<file path="config.mk">
export PLATFORM = asap7
export DESIGN_NAME = spi_slave_link
export DESIGN_NICKNAME = d
export VERILOG_FILES = /design/src/rtl/spi_slave_link.sv
export SDC_FILE = /design/constraint.sdc
export NUM_CORES = 1
export LEC_CHECK = 0
export ABC_CLOCK_PERIOD_IN_PS = 480
export BUFFER_PORTS_ARGS = -buffer_cell BUFx2_ASAP7_75t_R
export CAP_MARGIN = 20
export CORE_MARGIN = 2
export CORE_UTILIZATION = 29
export CORNER = BC
export CTS_CLUSTER_SIZE = 24
export DETAILED_ROUTE_END_ITERATION = 6
export GPL_ROUTABILITY_DRIVEN = 0
export GPL_TIMING_DRIVEN = 0
export REMOVE_ABC_BUFFERS = 1
export SLEW_MARGIN = 20
export SYNTH_ARGS = -nofsm -noshare
export SYNTH_HDL_FRONTEND = slang
export SYNTH_SLANG_ARGS = --single-unit
export TNS_END_PERCENT = 100
</file>
<file path="constraint.sdc">
# times in ps, capacitances in fF
create_clock -name clk -period 480 [get_ports clk]
set_input_delay 72 -clock clk [delete_from_list [all_inputs] [get_ports clk]]
set_output_delay 72 -clock clk [all_outputs]
set_load 2 [all_outputs]
</file>
<file path="src/rtl/spi_slave_link.sv">
// -----------------------------------------------------------------------------
// spi_slave_link
//   SPI mode-0 slave front-end. The host pins are oversampled in the clk domain.
//   Each frame is split into a command byte and a rolling 64-bit payload.
//   During the same frame, the decoder's 64-bit response is shifted out on MISO,
//   starting with byte 0 (txdata[7:0]) and sending each byte MSB first.
//
//   Optional feature macro: SPI_RXBYTE_STREAM_EN
//     Adds spi_rxbyte/spi_rxbyte_valid, a per-payload-byte stream.
//
// Ports:
//   clk, reset           system clock, asynchronous active-high reset
//   spi_sclk/ssel_n/mosi host pins (asynchronous to clk)
//   spi_miso             slave data to host
//   spi_cmd              first byte of current/last frame
//   spi_rxdata           payload, newest byte in [63:56]
//   spi_msg_end          one-clk pulse when a frame with a command closes
//   spi_txdata/_valid    decoder response for the current spi_cmd
//   spi_rxbyte/_valid    (optional) completed payload byte + 1-clk strobe
// -----------------------------------------------------------------------------
module spi_slave_link #(
  parameter int SYNC_STAGES = 3
) (
  input  logic        clk,
  input  logic        reset,
  input  logic        spi_sclk,
  input  logic        spi_ssel_n,
  input  logic        spi_mosi,
  output logic        spi_miso,
  output logic [7:0]  spi_cmd,
  output logic [63:0] spi_rxdata,
  output logic        spi_msg_end,
  input  logic [63:0] spi_txdata,
  input  logic        spi_txdata_valid
`ifdef SPI_RXBYTE_STREAM_EN
  ,
  output logic [7:0]  spi_rxbyte,
  output logic        spi_rxbyte_valid
`endif
);

  typedef enum logic [1:0] {
    ST_IDLE = 2'd0,
    ST_CMD  = 2'd1,
    ST_DATA = 2'd2
  } state_t;

  state_t                 state_q, state_d;
  logic [SYNC_STAGES-1:0] sclk_sync_q, sclk_sync_d;
  logic [SYNC_STAGES-1:0] ssel_sync_q, ssel_sync_d;
  logic [SYNC_STAGES-1:0] mosi_sync_q, mosi_sync_d;
  logic                   sclk_prev_q, sclk_prev_d;
  logic                   ssel_prev_q, ssel_prev_d;
  logic                   mosi_prev_q, mosi_prev_d;
  logic [2:0]             bit_cnt_q, bit_cnt_d;
  logic [3:0]             byte_cnt_q, byte_cnt_d;
  logic [7:0]             rx_sr_q, rx_sr_d;
  logic [63:0]            tx_sr_q, tx_sr_d;
  logic                   load_pend_q, load_pend_d;
  logic                   miso_q, miso_d;
  logic [7:0]             cmd_q, cmd_d;
  logic [63:0]            rxdata_q, rxdata_d;
  logic                   msg_end_q, msg_end_d;
`ifdef SPI_RXBYTE_STREAM_EN
  logic [7:0]             rxbyte_q, rxbyte_d;
  logic                   rxbyte_valid_q, rxbyte_valid_d;
`endif

  logic       sck_rise, sck_fall, ssel_assert, ssel_deassert;
  logic [7:0] rx_byte;

  // Reorder the response so tx_sr[63] is always the next bit on the wire:
  // byte 0 moves to the top, and each byte stays MSB first.
  function automatic logic [63:0] tx_order(input logic [63:0] v);
    logic [63:0] r;
    r = '0;
    for (int i = 0; i < 8; i++) begin
      r[63-8*i -: 8] = v[8*i +: 8];
    end
    return r;
  endfunction

  assign sck_rise      =  sclk_sync_q[SYNC_STAGES-1] & ~sclk_prev_q;
  assign sck_fall      = ~sclk_sync_q[SYNC_STAGES-1] &  sclk_prev_q;
  assign ssel_assert   = ~ssel_sync_q[SYNC_STAGES-1] &  ssel_prev_q;
  assign ssel_deassert =  ssel_sync_q[SYNC_STAGES-1] & ~ssel_prev_q;
  // MOSI is taken from the history flop, one clk behind the edge. The host
  // holds MOSI for half an SCK period, so the value is still the one that
  // was present at the edge.
  assign rx_byte       = {rx_sr_q[6:0], mosi_prev_q};

  always_comb begin
    sclk_sync_d    = {sclk_sync_q[SYNC_STAGES-2:0], spi_sclk};
    ssel_sync_d    = {ssel_sync_q[SYNC_STAGES-2:0], spi_ssel_n};
    mosi_sync_d    = {mosi_sync_q[SYNC_STAGES-2:0], spi_mosi};
    sclk_prev_d    = sclk_sync_q[SYNC_STAGES-1];
    ssel_prev_d    = ssel_sync_q[SYNC_STAGES-1];
    mosi_prev_d    = mosi_sync_q[SYNC_STAGES-1];
    state_d        = state_q;
    bit_cnt_d      = bit_cnt_q;
    byte_cnt_d     = byte_cnt_q;
    rx_sr_d        = rx_sr_q;
    tx_sr_d        = tx_sr_q;
    load_pend_d    = 1'b0;
    miso_d         = miso_q;
    cmd_d          = cmd_q;
    rxdata_d       = rxdata_q;
    msg_end_d      = 1'b0;
`ifdef SPI_RXBYTE_STREAM_EN
    rxbyte_d       = rxbyte_q;
    rxbyte_valid_d = 1'b0;
`endif

    case (state_q)
      ST_IDLE: begin
        miso_d = 1'b0;
        if (ssel_assert) begin
          state_d    = ST_CMD;
          bit_cnt_d  = 3'd0;
          byte_cnt_d = 4'd0;
          rx_sr_d    = 8'h00;
          tx_sr_d    = 64'h0;
          rxdata_d   = 64'h0;
        end
      end
      default: begin
        // Deassertion takes priority over a coincident SCK edge, which is dropped.
        if (ssel_deassert) begin
          state_d   = ST_IDLE;
          miso_d    = 1'b0;
          msg_end_d = (state_q == ST_DATA);
        end else begin
          // spi_cmd became visible last clk; the decoder's answer is valid now.
          if (load_pend_q) begin
            tx_sr_d = spi_txdata_valid ? tx_order(spi_txdata) : 64'h0;
          end
          if (sck_rise) begin
            rx_sr_d   = rx_byte;
            bit_cnt_d = bit_cnt_q + 3'd1;
            if (bit_cnt_q == 3'd7) begin
              if (state_q == ST_CMD) begin
                cmd_d       = rx_byte;
                state_d     = ST_DATA;
                load_pend_d = 1'b1;
              end else begin
                rxdata_d = {rx_byte, rxdata_q[63:8]};
                if (byte_cnt_q != 4'd15) begin
                  byte_cnt_d = byte_cnt_q + 4'd1;
                end
`ifdef SPI_RXBYTE_STREAM_EN
                rxbyte_d       = rx_byte;
                rxbyte_valid_d = 1'b1;
`endif
              end
            end
          end
          // The register fills with zeros from the bottom, so MISO reads 0
          // after all 64 response bits have gone out.
          if (sck_fall) begin
            if (state_q == ST_DATA) begin
              miso_d  = tx_sr_q[63];
              tx_sr_d = {tx_sr_q[62:0], 1'b0};
            end else begin
              miso_d = 1'b0;
            end
          end
        end
      end
    endcase
  end

  always_ff @(posedge clk or posedge reset) begin
    if (reset) begin
      state_q        <= ST_IDLE;
      sclk_sync_q    <= '0;
      ssel_sync_q    <= '0;
      mosi_sync_q    <= '0;
      sclk_prev_q    <= 1'b0;
      ssel_prev_q    <= 1'b0;
      mosi_prev_q    <= 1'b0;
      bit_cnt_q      <= 3'd0;
      byte_cnt_q     <= 4'd0;
      rx_sr_q        <= 8'h00;
      tx_sr_q        <= 64'h0;
      load_pend_q    <= 1'b0;
      miso_q         <= 1'b0;
      cmd_q          <= 8'h00;
      rxdata_q       <= 64'h0;
      msg_end_q      <= 1'b0;
`ifdef SPI_RXBYTE_STREAM_EN
      rxbyte_q       <= 8'h00;
      rxbyte_valid_q <= 1'b0;
`endif
    end else begin
      state_q        <= state_d;
      sclk_sync_q    <= sclk_sync_d;
      ssel_sync_q    <= ssel_sync_d;
      mosi_sync_q    <= mosi_sync_d;
      sclk_prev_q    <= sclk_prev_d;
      ssel_prev_q    <= ssel_prev_d;
      mosi_prev_q    <= mosi_prev_d;
      bit_cnt_q      <= bit_cnt_d;
      byte_cnt_q     <= byte_cnt_d;
      rx_sr_q        <= rx_sr_d;
      tx_sr_q        <= tx_sr_d;
      load_pend_q    <= load_pend_d;
      miso_q         <= miso_d;
      cmd_q          <= cmd_d;
      rxdata_q       <= rxdata_d;
      msg_end_q      <= msg_end_d;
`ifdef SPI_RXBYTE_STREAM_EN
      rxbyte_q       <= rxbyte_d;
      rxbyte_valid_q <= rxbyte_valid_d;
`endif
    end
  end

  assign spi_miso         = miso_q;
  assign spi_cmd          = cmd_q;
  assign spi_rxdata       = rxdata_q;
  assign spi_msg_end      = msg_end_q;
`ifdef SPI_RXBYTE_STREAM_EN
  assign spi_rxbyte       = rxbyte_q;
  assign spi_rxbyte_valid = rxbyte_valid_q;
`endif

endmodule
</file>
<file path="asap7_excerpts/config.mk">
# From asap7/config.mk (excerpt)
# The design's config.mk overrides what is set with ?=.
export DONT_USE_CELLS          = *x1p*_ASAP7* *xp*_ASAP7*
export DONT_USE_CELLS          += SDF* ICG*
export MIN_ROUTING_LAYER       ?= M2
export MIN_CLK_ROUTING_LAYER   ?= M4
export MAX_ROUTING_LAYER       ?= M7
</file>
<file path="asap7_excerpts/tech.lef">
# From asap7/lef/asap7_tech_1x_201209.lef (excerpt)
LAYER M1
  TYPE ROUTING ;
  DIRECTION VERTICAL ;
  PITCH 0.036 ;
  WIDTH 0.018 ;
END M1
LAYER M2
  TYPE ROUTING ;
  DIRECTION HORIZONTAL ;
  WIDTH 0.018 ;
  PITCH 0.045 0.036 ;
END M2
LAYER M3
  TYPE ROUTING ;
  DIRECTION VERTICAL ;
  PITCH 0.036 ;
  WIDTH 0.018 ;
END M3
LAYER M4
  TYPE ROUTING ;
  DIRECTION HORIZONTAL ;
  PITCH 0.048 ;
  WIDTH 0.024 ;
END M4
LAYER M5
  TYPE ROUTING ;
  DIRECTION VERTICAL ;
  PITCH 0.048 ;
  WIDTH 0.024 ;
END M5
LAYER M6
  TYPE ROUTING ;
  DIRECTION HORIZONTAL ;
  PITCH 0.064 ;
  WIDTH 0.032 ;
END M6
LAYER M7
  TYPE ROUTING ;
  DIRECTION VERTICAL ;
  PITCH 0.064 ;
  WIDTH 0.032 ;
  TYPE ROUTING ;
  DIRECTION VERTICAL ;
END M7
# From asap7/lef/asap7sc7p5t_28_R_1x_220121a.lef (excerpt)
SITE asap7sc7p5t
  CLASS CORE ;
  SIZE 0.054 BY 0.270 ;
END asap7sc7p5t
</file>
<file path="asap7_excerpts/setRC.tcl">
# From asap7/setRC.tcl (excerpt)
# kohm/um and fF/um, for estimates until the routed wires are extracted.
set_layer_rc -layer M2 -resistance 4.62311E-02 -capacitance 1.84542E-01
set_layer_rc -layer M3 -resistance 3.63251E-02 -capacitance 1.53955E-01
set_layer_rc -layer M4 -resistance 2.03083E-02 -capacitance 1.89434E-01
set_layer_rc -layer M5 -resistance 1.93005E-02 -capacitance 1.71593E-01
set_layer_rc -layer M6 -resistance 1.18619E-02 -capacitance 1.76146E-01
set_layer_rc -layer M7 -resistance 1.25311E-02 -capacitance 1.47030E-01
set_wire_rc -signal -resistance 3.23151E-02 -capacitance 1.73323E-01
set_wire_rc -clock -resistance 5.13971E-02 -capacitance 1.44549E-01
</file>
<file path="asap7_excerpts/cells.lib">
/* An excerpt, not the whole library; the values are those that the flow read. Cells: for some kinds
   of gate, the type with the most instances after synthesis of the first run. It also covers part
   of the worst setup path after synthesis of the first run. Some of that path's arcs have their
   delay table, in full. Units and nominal conditions, the same in each file, are given once.
   Everything else is left out. */
/* asap7/lib/NLDM/asap7sc7p5t_INVBUF_RVT_FF_nldm_220122.lib.gz */
library (asap7sc7p5t_INVBUF_RVT_FF_nldm_211120) {
  delay_model : table_lookup;
  capacitive_load_unit (1,ff);
  leakage_power_unit : "1pW";
  time_unit : "1ps";
  voltage_unit : "1V";
  input_threshold_pct_fall : 50;
  input_threshold_pct_rise : 50;
  nom_temperature : 0;
  nom_voltage : 0.77;
  output_threshold_pct_fall : 50;
  output_threshold_pct_rise : 50;
  slew_lower_threshold_pct_fall : 10;
  slew_lower_threshold_pct_rise : 10;
  slew_upper_threshold_pct_fall : 90;
  slew_upper_threshold_pct_rise : 90;
  operating_conditions (PVT_0P77V_0C) {
    process : 1;
    temperature : 0;
    voltage : 0.77;
  }
  lu_table_template (delay_template_7x7_x1) {
    variable_1 : input_net_transition;
    variable_2 : total_output_net_capacitance;
  }
  cell (BUFx2_ASAP7_75t_R) {
    area : 0.0729;
    leakage_power () {
      value : 86.9786;
    }
    pin (Y) {
      direction : output;
      function : "A";
    }
    pin (A) {
      direction : input;
      capacitance : 0.577042;
    }
  }
  cell (BUFx3_ASAP7_75t_R) {
    area : 0.08748;
    pin (Y) {
      direction : output;
      function : "A";
      timing () {
        related_pin : "A";
        timing_sense : positive_unate;
        timing_type : combinational;
        cell_fall (delay_template_7x7_x1) {
          index_1 ("5, 10, 20, 40, 80, 160, 320");
          index_2 ("1.44, 2.88, 5.76, 11.52, 23.04, 46.08, 92.16");
          values ( \
            "12.1753, 13.7857, 16.5021, 21.2998, 30.376, 48.2728, 83.9723", \
            "13.7892, 15.4008, 18.1104, 22.91, 31.9999, 49.9048, 85.5989", \
            "16.8735, 18.4813, 21.196, 26.0084, 35.091, 52.977, 88.6855", \
            "21.4569, 23.1935, 26.0286, 30.9357, 40.0614, 57.9568, 93.6266", \
            "27.9178, 29.7985, 32.795, 37.8172, 47.0131, 64.9496, 100.498", \
            "36.7644, 38.8452, 42.1467, 47.4446, 56.6964, 74.5096, 110.114", \
            "49.6091, 51.953, 55.6697, 61.3955, 71.0156, 88.8578, 124.479" \
          );
        }
      }
    }
    pin (A) {
      direction : input;
      capacitance : 0.693513;
    }
  }
  cell (INVx1_ASAP7_75t_R) {
    area : 0.04374;
    leakage_power () {
      value : 32.6162;
    }
    pin (Y) {
      direction : output;
      function : "!A";
    }
    pin (A) {
      direction : input;
      capacitance : 0.683716;
    }
  }
}
/* asap7/lib/NLDM/asap7sc7p5t_OA_RVT_FF_nldm_211120.lib.gz */
library (asap7sc7p5t_OA_RVT_FF_nldm_211120) {
  lu_table_template (delay_template_7x7_x1) {
    variable_1 : input_net_transition;
    variable_2 : total_output_net_capacitance;
  }
  cell (OAI21x1_ASAP7_75t_R) {
    area : 0.11664;
    pin (Y) {
      direction : output;
      function : "(!A1 * !A2) + (!B)";
      timing () {
        related_pin : "A2";
        timing_sense : negative_unate;
        timing_type : combinational;
        cell_rise (delay_template_7x7_x1) {
          index_1 ("5, 10, 20, 40, 80, 160, 320");
          index_2 ("0.72, 1.44, 2.88, 5.76, 11.52, 23.04, 46.08");
          values ( \
            "7.62249, 9.5004, 13.1941, 20.5259, 35.1274, 64.3086, 122.646", \
            "8.79694, 10.7015, 14.4116, 21.754, 36.3768, 65.5727, 123.861", \
            "10.6223, 12.7978, 16.8088, 24.1873, 38.8103, 68.0325, 126.366", \
            "13.2696, 15.9262, 20.5735, 28.794, 43.4584, 72.717, 131.206", \
            "17.2274, 20.5181, 26.2519, 36.0986, 52.9224, 82.4706, 140.835", \
            "23.354, 27.4966, 34.5892, 46.7621, 66.4664, 100.974, 160.968", \
            "32.9131, 38.2257, 47.4283, 62.7154, 87.3468, 128.026, 197.173" \
          );
        }
      }
    }
    pin (A1) {
      direction : input;
      capacitance : 1.23921;
    }
    pin (A2) {
      direction : input;
      capacitance : 1.07892;
    }
    pin (B) {
      direction : input;
      capacitance : 1.37889;
    }
  }
}
/* asap7/lib/NLDM/asap7sc7p5t_SEQ_RVT_FF_nldm_220123.lib */
library (asap7sc7p5t_SEQ_RVT_FF_nldm_220123) {
  cell (DFFASRHQNx1_ASAP7_75t_R) {
    area : 0.37908;
    leakage_power () {
      value : 190.671;
    }
    pin (QN) {
      direction : output;
      function : "IQN";
    }
    pin (CLK) {
      direction : input;
      capacitance : 0.503152;
    }
    pin (D) {
      direction : input;
      capacitance : 0.623429;
    }
    pin (RESETN) {
      direction : input;
      capacitance : 0.802909;
    }
    pin (SETN) {
      direction : input;
      capacitance : 1.16446;
    }
    ff (IQN,IQNN) {
      clear : "!SETN";
      clocked_on : "CLK";
      next_state : "!D";
      preset : "!RESETN";
    }
  }
}
</file>
# Word-level counts from Yosys, hierarchy flattened
# Index checks and enable logic that the tools add are counted.
[classes]
bitwise = 10
eq_ne = 6
muxes = 37
reduce_logical = 12
n_addsub = 1
[ops]
columns = ["cell", "n"]
rows = [
  ["$mux W64", 12],
  ["$mux W7", 4],
  ["$mux W2", 6],
  ["$mux W3", 4],
  ["$reduce_bool A3 Y1", 4],
  ["$mux W1", 11],
  ["$reduce_and A5 Y1", 2],
  ["$not A1 Y1", 6],
  ["$and A1 B1 Y1", 4],
  ["$ne A2 B1 Y1 const B", 2],
  ["$reduce_and A4 Y1", 1],
  ["$reduce_bool A2 Y1", 2],
  ["$add A3 B1 Y3 const B", 1],
  ["$eq A3 B3 Y1 const B", 1],
  ["$reduce_and A3 Y1", 1],
  ["$eq A2 B1 Y1 const B", 1],
  ["$eq A2 B2 Y1 const B", 1],
  ["$logic_not A2 Y1", 1],
  ["$ne A2 B2 Y1 const B", 1],
  ["$reduce_and A2 Y1", 1],
]
[totals]
reg_bits = 163
inputBits = 70

# Logic depth before layout (Yosys ltp)
# Gate-level depths: netlist of the first run.
[logic_depth]
ltp_word = 6
mapped_depth = 7

# Worst setup path after synthesis of the first run
# OpenSTA, ideal clock, no wires.
[synth_path]
path_type = "register to register"
startpoint = "reg state_q[1]"
endpoint = "reg tx_sr_q[0]"
setup_time_ps = 14.7
arrival_time_ps = 181.7
path_stages_with_launch = 8
path_slack_ps = 283.6
required_ps = 465.3
path_buffers = 3
path_cell_list = "DFFASRHQNx1 > AND2x2 > BUFx3 > MAJx2 > BUFx3 > BUFx2 > OAI21x1 > OA21x2"
[synth_between]
elab_chain_cells = 5
word_cells_on_any_way = 9
classes_between = "3 x eq/ne; 4 x mux; 2 x reduce/logical"
[synth_rtl]
columns = ["item", "line_no", "source"]
rows = [
  ["from (decl)", "48", "state_t state_q, state_d;"],
  ["from (signal assigned)", "195", "state_q <= state_d;"],
  ["$eq A2 B2 Y1", "160", "if (state_q == ST_DATA) begin"],
  ["$mux W64", "160", ""],
  ["$mux W64", "159", "if (sck_fall) begin"],
  ["$mux W64", "128", "if (ssel_deassert) begin"],
  ["$mux W64", "114", "case (state_q)"],
  ["to (signal assigned)", "205", "tx_sr_q <= tx_sr_d;"],
  ["to (decl)", "58", "logic [63:0] tx_sr_q, tx_sr_d;"],
]
# Parallel ways exist; a longest one is shown, timed or not. The select of a mux whose other input is x is not followed.
# A chain may end at the register's enable or synchronous reset.

# Final worst setup path of the first run
[layout_path]
startpoint = "reg bit_cnt_q[0]"
endpoint = "reg rxdata_q[61], in the netlist spi_rxdata[61]"
[layout_between]
elab_chain_cells = 3
[layout_rtl]
columns = ["item", "line_no", "source"]
rows = [
  ["from (decl)", "55", "logic [2:0] bit_cnt_q, bit_cnt_d;"],
  ["from (signal assigned)", "202", "bit_cnt_q <= bit_cnt_d;"],
  ["$eq A3 B3 Y1", "140", "if (bit_cnt_q == 3'd7) begin"],
  ["$reduce_bool A2 Y1 (no line)", "--", ""],
  ["$reduce_and A5 Y1 (no line)", "--", ""],
  ["to (signal assigned)", "209", "rxdata_q <= rxdata_d;"],
  ["to (decl)", "62", "logic [63:0] rxdata_q, rxdata_d;"],
]
# Every way passes these cells.

# Cells and area after synthesis of the first run, for the excerpt's cell types
[synth_cells_by_type]
columns = ["cell_type", "n", "area_um2"]
rows = [
  ["DFFASRHQNx1", 163, 61.790],
  ["INVx1", 162, 7.086],
  ["BUFx2", 84, 6.124],
  ["BUFx3", 19, 1.662],
  ["OAI21x1", 10, 1.166],
  ["types not in the excerpt (21)", 508, 53.698],
  ["total", 946, 131.526],
]

# Worst setup path after synthesis of the first run, arc by arc
# OpenSTA, ideal clock, no wires.
[synth_launch]
path_type = "register to register"
launch_clk_at_ps = 0.0
[synth_arcs]
columns = ["cell_type", "pins", "edge_in_out", "input_slew_ps", "load_fF", "arc_delay_ps", "t_out_ps"]
rows = [
  ["DFFASRHQNx1", "CLK to QN", "rise to fall", 0.0, 5.09, 52.6, 52.6],
  ["AND2x2", "A to Y", "fall to fall", 37.3, 1.33, 24.2, 76.8],
  ["BUFx3", "A to Y", "fall to fall", 8.0, 7.06, 18.6, 95.3],
  ["MAJx2", "C to Y", "fall to fall", 14.8, 1.27, 21.7, 117.0],
  ["BUFx3", "A to Y", "fall to fall", 8.7, 5.31, 17.3, 134.3],
  ["BUFx2", "A to Y", "fall to fall", 12.1, 5.58, 21.4, 155.8],
  ["OAI21x1", "A2 to Y", "fall to rise", 16.9, 0.64, 9.8, 165.6],
  ["OA21x2", "B to Y", "rise to rise", 12.5, 0.62, 16.1, 181.7],
]
[synth_capture]
arrival_time_ps = 181.7
required_ps = 465.3
path_slack_ps = 283.6

==> flow_summary.toml, run 1 <==
[status]
status = "finished, final reports clean"

[logic_synthesis]
yosys.area_share.adder = 0.0009977
yosysSeqAreaShare = 0.4698
synth-compound-area-share = 0.2083
postSynthCellCount = 946
synthSimpleGateAreaFrac = 0.2049
synth-xor-area-share = 0
yosys_warnings = 1
syn_avg_cell_area_um2 = 0.1390
synth_cell_types = 26
syn_area_um2 = 131.5
ys_seq_elements = 163
synth_comb_area_leader = "compound AO/OA/AOI/OAI gates"

[min_path]
hold_depth = 2
min_path_type = "in2reg"
hold_path_end = "sclk_sync_q[0]"
min-delay-start = "spi_sclk"

[drt]
viasPerCell = 7.749
drc = 0
firstDrtPassIters = 4
ant_nets = 0
routedWlPerCell_um = 2.492
totalWireLength_um = 3382
drtIter0Drc = 365
vias = 10520

[cts]
cts_tree = "built"
clk_latency_ps = 68
cts_htree_levels = 4
clockBufferDepth = 2
cts.clk_slew.worst_paths_ps = 14
root_buffer = "BUFx4"
ctsHoldBuffers = 0
cts_buffers = 17
cts_setup_buffers = 0
cts.sinks = 163
cts_resized = 0

[global_route]
grt.total_usage = 0.06177
grt_max_degree = 77
grt.overflow.total = 0
grt_pass1_wl_um = 5147
grt_pass1_vias = 9070

[worst_setup_path]
rr_startpoint = "bit_cnt_q[0]"
crit_type = "reg2reg"
cp.arrival_ps = 366
crit_buf_inv = 2
end_kind = "register"
crit_slowest_cell = "DFFASRHQNx1"
r2r_slack_ps = 162
critPathTopFamily = "simple AND/OR/NAND/NOR gates"
crit_chain = "OR4x2 -> BUFx16f -> NAND2x2 -> BUFx16f -> AND5x1 -> OR3x1"
r2r_end = "spi_rxdata[61]"
crit_required_ps = 528
path_common_cell = "BUFx16f"
reg2reg_depth = 6
cp_max_fo = 37
cp.depth = 6
slowest_delay_ps = 60
start_kind = "register"

[die]
rows = 78
io_pins = 144
dieArea_um2 = 639.9
start_util = 0.2943
die_h_um = 25.30
dieWidth_um = 25.30
core_area_um2 = 446.9

[timing]
hold_viol = 0
finalSetupViolCount = 0
period_needed_ps = 317.8
fmax_mhz = 3147
tightest_slew_ps = 229.8
fin_crit_sh = 0.6621
skew_ps = 7.930
relSlewSlack = 0.2819
whs_ps = 16.63
slew_viol_final = 0
fin_setup_tns_ps = 0
rsz0062_at_grt = "no"

[power_and_ir_drop]
ir_worst_vdd_uv = 3345
p_leak_nw = 87.83
power.share.clock = 0.394
intPower_mw = 0.8356
power_density_nw_per_um2 = 8099
combPwrFrac = 0.297
seqPwrFrac = 0.309
p_sw_mw = 0.4404
p_sw_frac = 0.3451

[job]
drv_cap = 0

[placed_design]
numPortBuffers = 143
place_inst = 1320
dp_hpwl_um = 2122

[layout]
final_util = 0.3525
drive_gt1_frac = 0.2440
fin_cells = 1357
num_antenna_cells = 0
fin_nets = 1259
num-fill-cells = 2123
synthToLayoutAreaGrowth_pct = 19.79
[registers in the layout (all words and copies together), names as in the netlist]
name	flops
spi_cmd	8
ssel_prev_q	1
sclk_prev_q	1
sclk_sync_q	3
ssel_sync_q	3
bit_cnt_q	3
state_q	2
mosi_prev_q	1
mosi_sync_q	3
load_pend_q	1
spi_miso	1
spi_rxdata	64
spi_msg_end	1
rx_sr_q	7
tx_sr_q	64
[stage by stage]
stage / instance area, µm² / setup WS [ps] / total power, mW
after floorplan: 130.5 / 27.75 / 0.6500
after global placement: 145.5 / -64.43 / 0.7500
after detailed placement: 150.9 / 140.3 / 0.7725
after CTS: 156.4 / 135.8 / 1.277
after global routing: 157.6 / 153.3 / 1.323
final: 157.6 / 162.2 / 1.276
[cell usage after synthesis]
master | n | area (µm²)
AND2x2 | 4 | 0.3499
OAI22x1 | 1 | 0.1458
AO21x1 | 5 | 0.4374
MAJx2 | 1 | 0.1312
INVx2 | 1 | 0.05832
TIEHIx1 | 1 | 0.04374
OR3x2 | 3 | 0.3062
BUFx6f | 2 | 0.2916
AO221x1 | 63 | 9.185
NOR2x1 | 1 | 0.08748
AO32x1 | 63 | 7.348
OA211x2 | 67 | 7.815
OR4x1 | 10 | 1.021
NAND2x2 | 2 | 0.2916
OR3x1 | 73 | 6.386
OA21x2 | 11 | 1.123
OAI21x1 | 10 | 1.166
NAND2x1 | 66 | 5.774
INVx1 | 162 | 7.086
BUFx3 | 19 | 1.662
AND4x1 | 59 | 6.022
AND3x1 | 66 | 5.774
AND5x1 | 8 | 0.9331
BUFx2 | 84 | 6.124
AOI211x1 | 1 | 0.1750
DFFASRHQNx1 | 163 | 61.79
[power groups by stage]
| stage | sequential [mW] | combinational, mW | clock [mW] |
|---|---|---|---|
| global placement | 0.404 | 0.346 | 0 |
| finish | 0.394 | 0.379 | 0.502 |
| global route | 0.396 | 0.399 | 0.528 |
| detailed placement | 0.402 | 0.370 | 0 |
| CTS | 0.395 | 0.371 | 0.511 |
| floorplan | 0.402 | 0.248 | 0 |
[layout by cell type (no fill, tap or decap), types with 9 or more instances in the layout]
master,instances
DFFASRHQNx1,163
TIEHIx1,163
INVx1,161
BUFx2,147
OR3x1,72
OA211x2,67
AND3x1,66
NAND2x1,65
AO221x1,63
AO32x1,63
AND4x1,58
BUFx10,16
BUFx16f,16
OA21x2,11
OAI21x1,10
OR4x1,9
[cell type report]
cell class | instances | area (µm²) | share of cell area
sequential | 163 | 61.79 | 0.3922
multi-input combinational | 514 | 54.59 | 0.3465
timing repair buffer | 167 | 16.83 | 0.1068
inverter | 163 | 7.173 | 0.04553
tie | 163 | 7.130 | 0.04525
clock buffer | 26 | 5.074 | 0.03220
tap | 156 | 4.549 | 0.02887
clock inverter | 5 | 0.4228 | 0.002684
[per-layer routing]
layer	vias up	track usage	wire length, µm
M7	-	0	0
M6	0	0	0
M5	2	0.01408	71
M4	70	0.03431	440
M3	677	0.1122	1554
M2	6018	0.1438	1315
M1	3749	-	-
[worst max path at each step]
stage,startpoint,to
finish,bit_cnt_q[0],spi_rxdata[61]
global route,state_q[0],spi_rxdata[61]
CTS,state_q[0],spi_rxdata[59]
detailed placement,state_q[0],spi_rxdata[59]
global placement,state_q[1],tx_sr_q[53]
floorplan,state_q[1],tx_sr_q[10]
[cell families (layout without fill, tap and decap cells)]
kind of cell,after synthesis,count (layout)
and+or+nand+nor,292,292
other,1,163
AOI/OAI and AO/OA,221,221
adders and majority gates,1,1
buffers and inverters,268,361
DFF,163,163
Power figures use the tool's default switching activity.
==> run 2, diff against run 1 <==
ABC_AREA = 1   (was unset)
ABC_CLOCK_PERIOD_IN_PS = 260   (was 480)
clock period = 260 ps   (was 480 ps; I/O delays follow)
==> run 2 against run 1 <==
Compared with the run above:
- flip-flop and latch count did not move
- clock-buffer cell count fell by 6
- sequential share of layout area fell by 6.4 points
- critical path type unchanged
- critical endpoint is now spi_rxdata[47]
==> flow_summary.toml, run 2 <==
[logic_synthesis]
ys_top_cells_by_area = "DFFASRHQNx1, OAI21x1, NAND2x1"
yosys_warnings = 1
synth_cell_types = 24
synth_largest_area_cell = "DFFASRHQNx1"
synthTopCellsByCount = "OAI21x1, DFFASRHQNx1, INVx1"
postSynthCellCount = 1072
syn_avg_cell_area_um2 = 0.1404
ys.flop_type = "DFFASRHQNx1"
ys_seq_elements = 163
syn_area_um2 = 150.5
yosysSeqAreaShare = 0.4106
yosysMostFrequentCell = "OAI21x1"
async_flop_share = 1.000
synth_top_area_frac = 0.4106

[worst_setup_path]
crit_type = "reg2reg"
crit_chain = "INVx2 -> NAND2x1 -> AOI21x1 -> NOR2x2 -> BUFx16f -> BUFx16f -> BUFx16f -> NAND3x1 -> NAND2x1"
end_kind = "register"
crit_required_ps = 304
critPathTopFamily = "buffers and inverters"
reg2reg_depth = 9
cp_max_fo = 21
cp.arrival_ps = 297
r2r_slack_ps = 8
crit_slowest_cell = "DFFASRHQNx1"
r2r_end = "spi_rxdata[47]"
path_common_cell = "BUFx16f"
slowest_delay_ps = 51
start_kind = "register"
rr_startpoint = "ssel_sync_q[2]"
crit_buf_inv = 4

[cts]
cts.clk_slew.worst_paths_ps = 11
cts.sinks = 163
cts_buffers = 17
cts_htree_levels = 4
clockBufferDepth = 2
clk_latency_ps = 65
root_buffer = "BUFx8"
cts_tree = "built"

[die]
dieArea_um2 = 717.2
core_area_um2 = 508.3
io_pins = 144
start_util = 0.2961
rows = 83
dieWidth_um = 26.78
die_h_um = 26.78

[drt]
ant_nets = 0
routedWlPerCell_um = 2.202
drc = 0
viasPerCell = 6.641
drtIter0Drc = 125
totalWireLength_um = 3519
vias = 10610
firstDrtPassIters = 4

[job]
drv_cap = 0

[layout]
fin_nets = 1490
fin_cells = 1598
num-fill-cells = 2363
final_util = 0.3709
drive_gt1_frac = 0.2528
synthToLayoutAreaGrowth_pct = 25.28
final_common_cell = "OAI21x1"
stdcell_area_um2 = 188.5
num_antenna_cells = 0
layout_common_cells = "OAI21x1, BUFx2, DFFASRHQNx1, TIEHIx1, NAND2x1"

[timing]
hold_viol = 0
fin_crit_sh = 0.9709
fin_setup_tns_ps = 0
fin_ws_ps = 7.577
fmax_mhz = 3962
slew_viol_final = 0
rsz0062_at_grt = "no"
tightest_slew_ps = 193.4
whs_ps = 5.931
relSlewSlack = 0.3958
skew_ps = 8.466
period_needed_ps = 252.4
finalSetupViolCount = 0

[placed_design]
dp_hpwl_um = 2467
placed_area_um2 = 175.9
place_ws_ps = -133.0
numPortBuffers = 143
place_inst = 1499

[min_path]
min_path_type = "in2reg"
hold_depth = 4
hold_path_end = "tx_sr_q[5]"
min-delay-start = "spi_txdata[61]"

[global_route]
grt_max_degree = 65
grt_pass1_vias = 9895
grt.total_usage = 0.06074
grt.overflow.total = 0
grt_pass1_wl_um = 5473

[power_and_ir_drop]
finalPower_mw = 2.163
p_leak_nw = 104.1
ir_worst_vdd_uv = 4309
power_density_nw_per_um2 = 11480

[status]
status = "finished, final reports clean"
run 2: cell count changes after synthesis, moves of 10 or more:
cell,before,now
OA211x2,67,0
BUFx6f,2,12
AND4x1,59,1
OR3x1,73,0
AO32x1,63,0
AO221x1,63,0
AOI211x1,1,63
AND2x2,4,66
OAI21x1,10,204
NAND2x1,66,162
NAND3x1,0,64
NOR2x1,1,12
BUFx2,84,55
run 2: timing repair:
item / in CTS / in global routing
endpoints found under the setup margin: 139 / 58
pin swaps: 4 / 2
hold endpoints to repair: 70 / 7
resized for setup: 1 / 7
gates cloned: 2 / 1
setup buffers: 11 / 4
hold buffers: 49 / 1
run 2: worst max-delay path by stage:
| stage | start | end | slack (ps) | depth (start not counted) |
|---|---|---|---|---|
| final | ssel_sync_q[2] | spi_rxdata[47] | 8 | 9 |
| after CTS | state_q[1] | spi_rxdata[15] | 1 | 9 |
| after global placement | state_q[1] | spi_rxdata[57] | -894 | 5 |
| after global routing | bit_cnt_q[0] | spi_rxdata[15] | 0.5 | 10 |
| after floorplan | state_q[1] | bit_cnt_q[1] | -610 | 5 |
| after detailed placement | state_q[1] | spi_rxdata[31] | -133 | 9 |
run 2: routing by layer:
layer | routed length (µm) | vias up | part of all wire | global-route usage
M1 | - | 3986 | - | -
M2 | 1420 | 6086 | 0.40 | 0.1385
M3 | 1688 | 478 | 0.48 | 0.1170
M4 | 330 | 62 | 0.094 | 0.02649
M5 | 79 | 0 | 0.022 | 0.01549
M6 | 0 | 0 | 0 | 0
M7 | 0 | - | 0 | 0
run 2: where the power goes:
group	switching, mW	leakage, nW	internal (mW)	total [mW]
clock	0.443	6.64	0.682	1.12
combinational	0.312	81.0	0.171	0.483
sequential	0.00786	16.4	0.548	0.556
total	0.763	104	1.40	2.16
run 2: cell families (layout without fill, tap and decap cells):
| group | Yosys count | after routing | synth area share |
|---|---|---|---|
| flip-flops | 163 | 163 | 0.4106 |
| XOR/XNOR | 1 | 1 | 0.001066 |
| buffers and inverters | 252 | 448 | 0.09843 |
| other | 1 | 163 | 0.0002906 |
| AO/OA/AOI/OAI | 283 | 283 | 0.2414 |
| AND/OR/NAND/NOR | 372 | 374 | 0.2482 |
run 2: worst min-delay path: cells and delay by family:
family | cells | cell delay [ps]
AOI/OAI and AO/OA | 2 | 16
and+or+nand+nor | 1 | 12
buffers and inverters | 1 | 11
run 2: final cells by class:
cell class / count / area (µm²) / area share
Clock inverter: 11 / 1.123 / 0.005955
Tap cell: 166 / 4.841 / 0.02567
Timing Repair Buffer: 249 / 25.68 / 0.1362
Clock buffer: 20 / 5.949 / 0.03155
Sequential cell: 163 / 61.79 / 0.3277
Inverter: 168 / 7.771 / 0.04122
Tie cell: 163 / 7.130 / 0.03782
Multi-Input combinational cell: 658 / 74.26 / 0.3939
==> run 3, diff against run 2 <==
ABC_CLOCK_PERIOD_IN_PS = 294   (was 260)
BUFFER_PORTS_ARGS = -buffer_cell BUFx3_ASAP7_75t_R   (was -buffer_cell BUFx2_ASAP7_75t_R)
clock period = 294 ps   (was 260 ps; I/O delays follow)
==> run 3 against run 2 <==
Compared with the run above:
- routed wire length fell by 1.6%
- die area unchanged
- flip-flop and latch count stayed put
- register-to-register slack better by 7 ps
- cell area down 1.2%
- worst hold slack lost 1.1 ps
- critical path type unchanged
==> flow_summary.toml, run 3 (synthesis gave the netlist of run 2 again) <==
[status]
status = "finished, final reports clean"

[layout]
multi_input_area_um2 = 74.26
num_antenna_cells = 0
stdcell_area_um2 = 186.2
seqCellArea_um2 = 61.79
synthToLayoutAreaGrowth_pct = 23.72
layout_common_cells = "OAI21x1, DFFASRHQNx1, TIEHIx1, NAND2x1, INVx1"
num-fill-cells = 2410
drive_gt1_frac = 0.2246
fin_nets = 1437
final_common_cell = "OAI21x1"

[worst_setup_path]
start_kind = "register"
cp.arrival_ps = 323
cp_max_fo = 36
end_kind = "register"
crit_required_ps = 338
crit_type = "reg2reg"

[die]
die_h_um = 26.78
start_util = 0.2961
dieArea_um2 = 717.2
dieWidth_um = 26.78
core_area_um2 = 508.3
io_pins = 144
rows = 83

[power_and_ir_drop]
ir_worst_vdd_uv = 4287
p_leak_nw = 105.2
power_density_nw_per_um2 = 10170
finalPower_mw = 1.894

[timing]
rsz0062_at_grt = "no"
skew_ps = 4.959
finalSetupViolCount = 0
fmax_mhz = 3579
fin_crit_sh = 0.9503
period_needed_ps = 279.4
tightest_slew_ps = 192.6
slew_viol_final = 0
hold_viol = 0
relSlewSlack = 0.3982

[min_path]
min_path_type = "in2reg"

[global_route]
grt_pass1_wl_um = 5360
grt_max_degree = 65
grt_pass1_vias = 9578
grt.overflow.total = 0
grt.total_usage = 0.05935

[drt]
firstDrtPassIters = 4
drc = 0
ant_nets = 0
routedWlPerCell_um = 2.239
drtIter0Drc = 159
viasPerCell = 6.677
vias = 10320
totalWireLength_um = 3461

[cts]
cts_tree = "built"
root_buffer = "BUFx8"
cts_buffers = 17
cts_htree_levels = 4
cts.sinks = 163
clockBufferDepth = 2
cts.clk_slew.worst_paths_ps = 11
clk_latency_ps = 61

[placed_design]
placed_area_um2 = 177.8
numPortBuffers = 143
dp_hpwl_um = 2436

[job]
drv_cap = 0
[run 3: where the power goes]
part	internal, mW	leakage, nW	total (mW)	switching, mW
Clock	0.598	6.62	0.989	0.391
Combinational	0.144	82.1	0.413	0.268
Sequential	0.484	16.4	0.493	0.00832
[run 3: area by class of cell]
class / instances / share of cell area
well taps: 166 / 0.02600
clock inverters: 11 / 0.004933
repair buffers: 196 / 0.1277
clock buffers: 21 / 0.03203
tie cells: 163 / 0.03829
multi-input cells: 658 / 0.3988
flip-flops and latches: 163 / 0.3319
inverters: 168 / 0.04033
[run 3: repair_timing]
item,4_1_cts,5_1_grt
pin swaps,2,0
setup endpoints to repair,133,47
setup buffers,4,4
hold buffers,7,0
endpoints found under the hold margin,29,0
resized for setup,0,1
gates cloned,2,0
[run 3: per-stage QoR]
step / hold slack (ps) / instances / setup slack [ps] / TNS [ps] / util
floorplan: 30.83 / 1150 / -575.6 / -65518 / -
global placement: 31.38 / 1459 / -843.4 / -112572 / 0.3296
finish: 4.824 / 1546 / 14.60 / 0 / 0.3663
global route: 0.5067 / 1546 / 1.123 / 0 / 0.3663
detailed placement: 31.41 / 1497 / -128.9 / -10587 / 0.3499
CTS: 1.297 / 1542 / 0.8246 / 0 / 0.3655
[run 3: per-layer routing]
metal	track usage	routed length (µm)
M4	0.03142	371
M2	0.1328	1359
M3	0.1157	1664
M7	0	0
M6	0	0
M5	0.01052	65
[run 3: worst max-delay path, stage by stage (launching register included)]
cell and delay (ps):
DFFASRHQNx1 55, INVx1 15, NOR2x1 18, NAND2x2 12, BUFx16f 20, BUFx16f 21
INVx4 34, BUFx16f 30, AOI211x1 15, OAI21x1 11
[run 3: final timing paths]
check	start	to	slack, ps	depth (start not counted)
worst min-delay path	spi_sclk	sclk_sync_q[0]	5	3
worst max-delay path	state_q[0]	tx_sr_q[9]	15	9
min in group asynchronous	reset	spi_rxdata[31]	5	3
worst min register to register	ssel_sync_q[0]	ssel_sync_q[1]	28	1
worst max register to register	state_q[0]	tx_sr_q[9]	15	9
max in group asynchronous	reset	tx_sr_q[42]	186	5
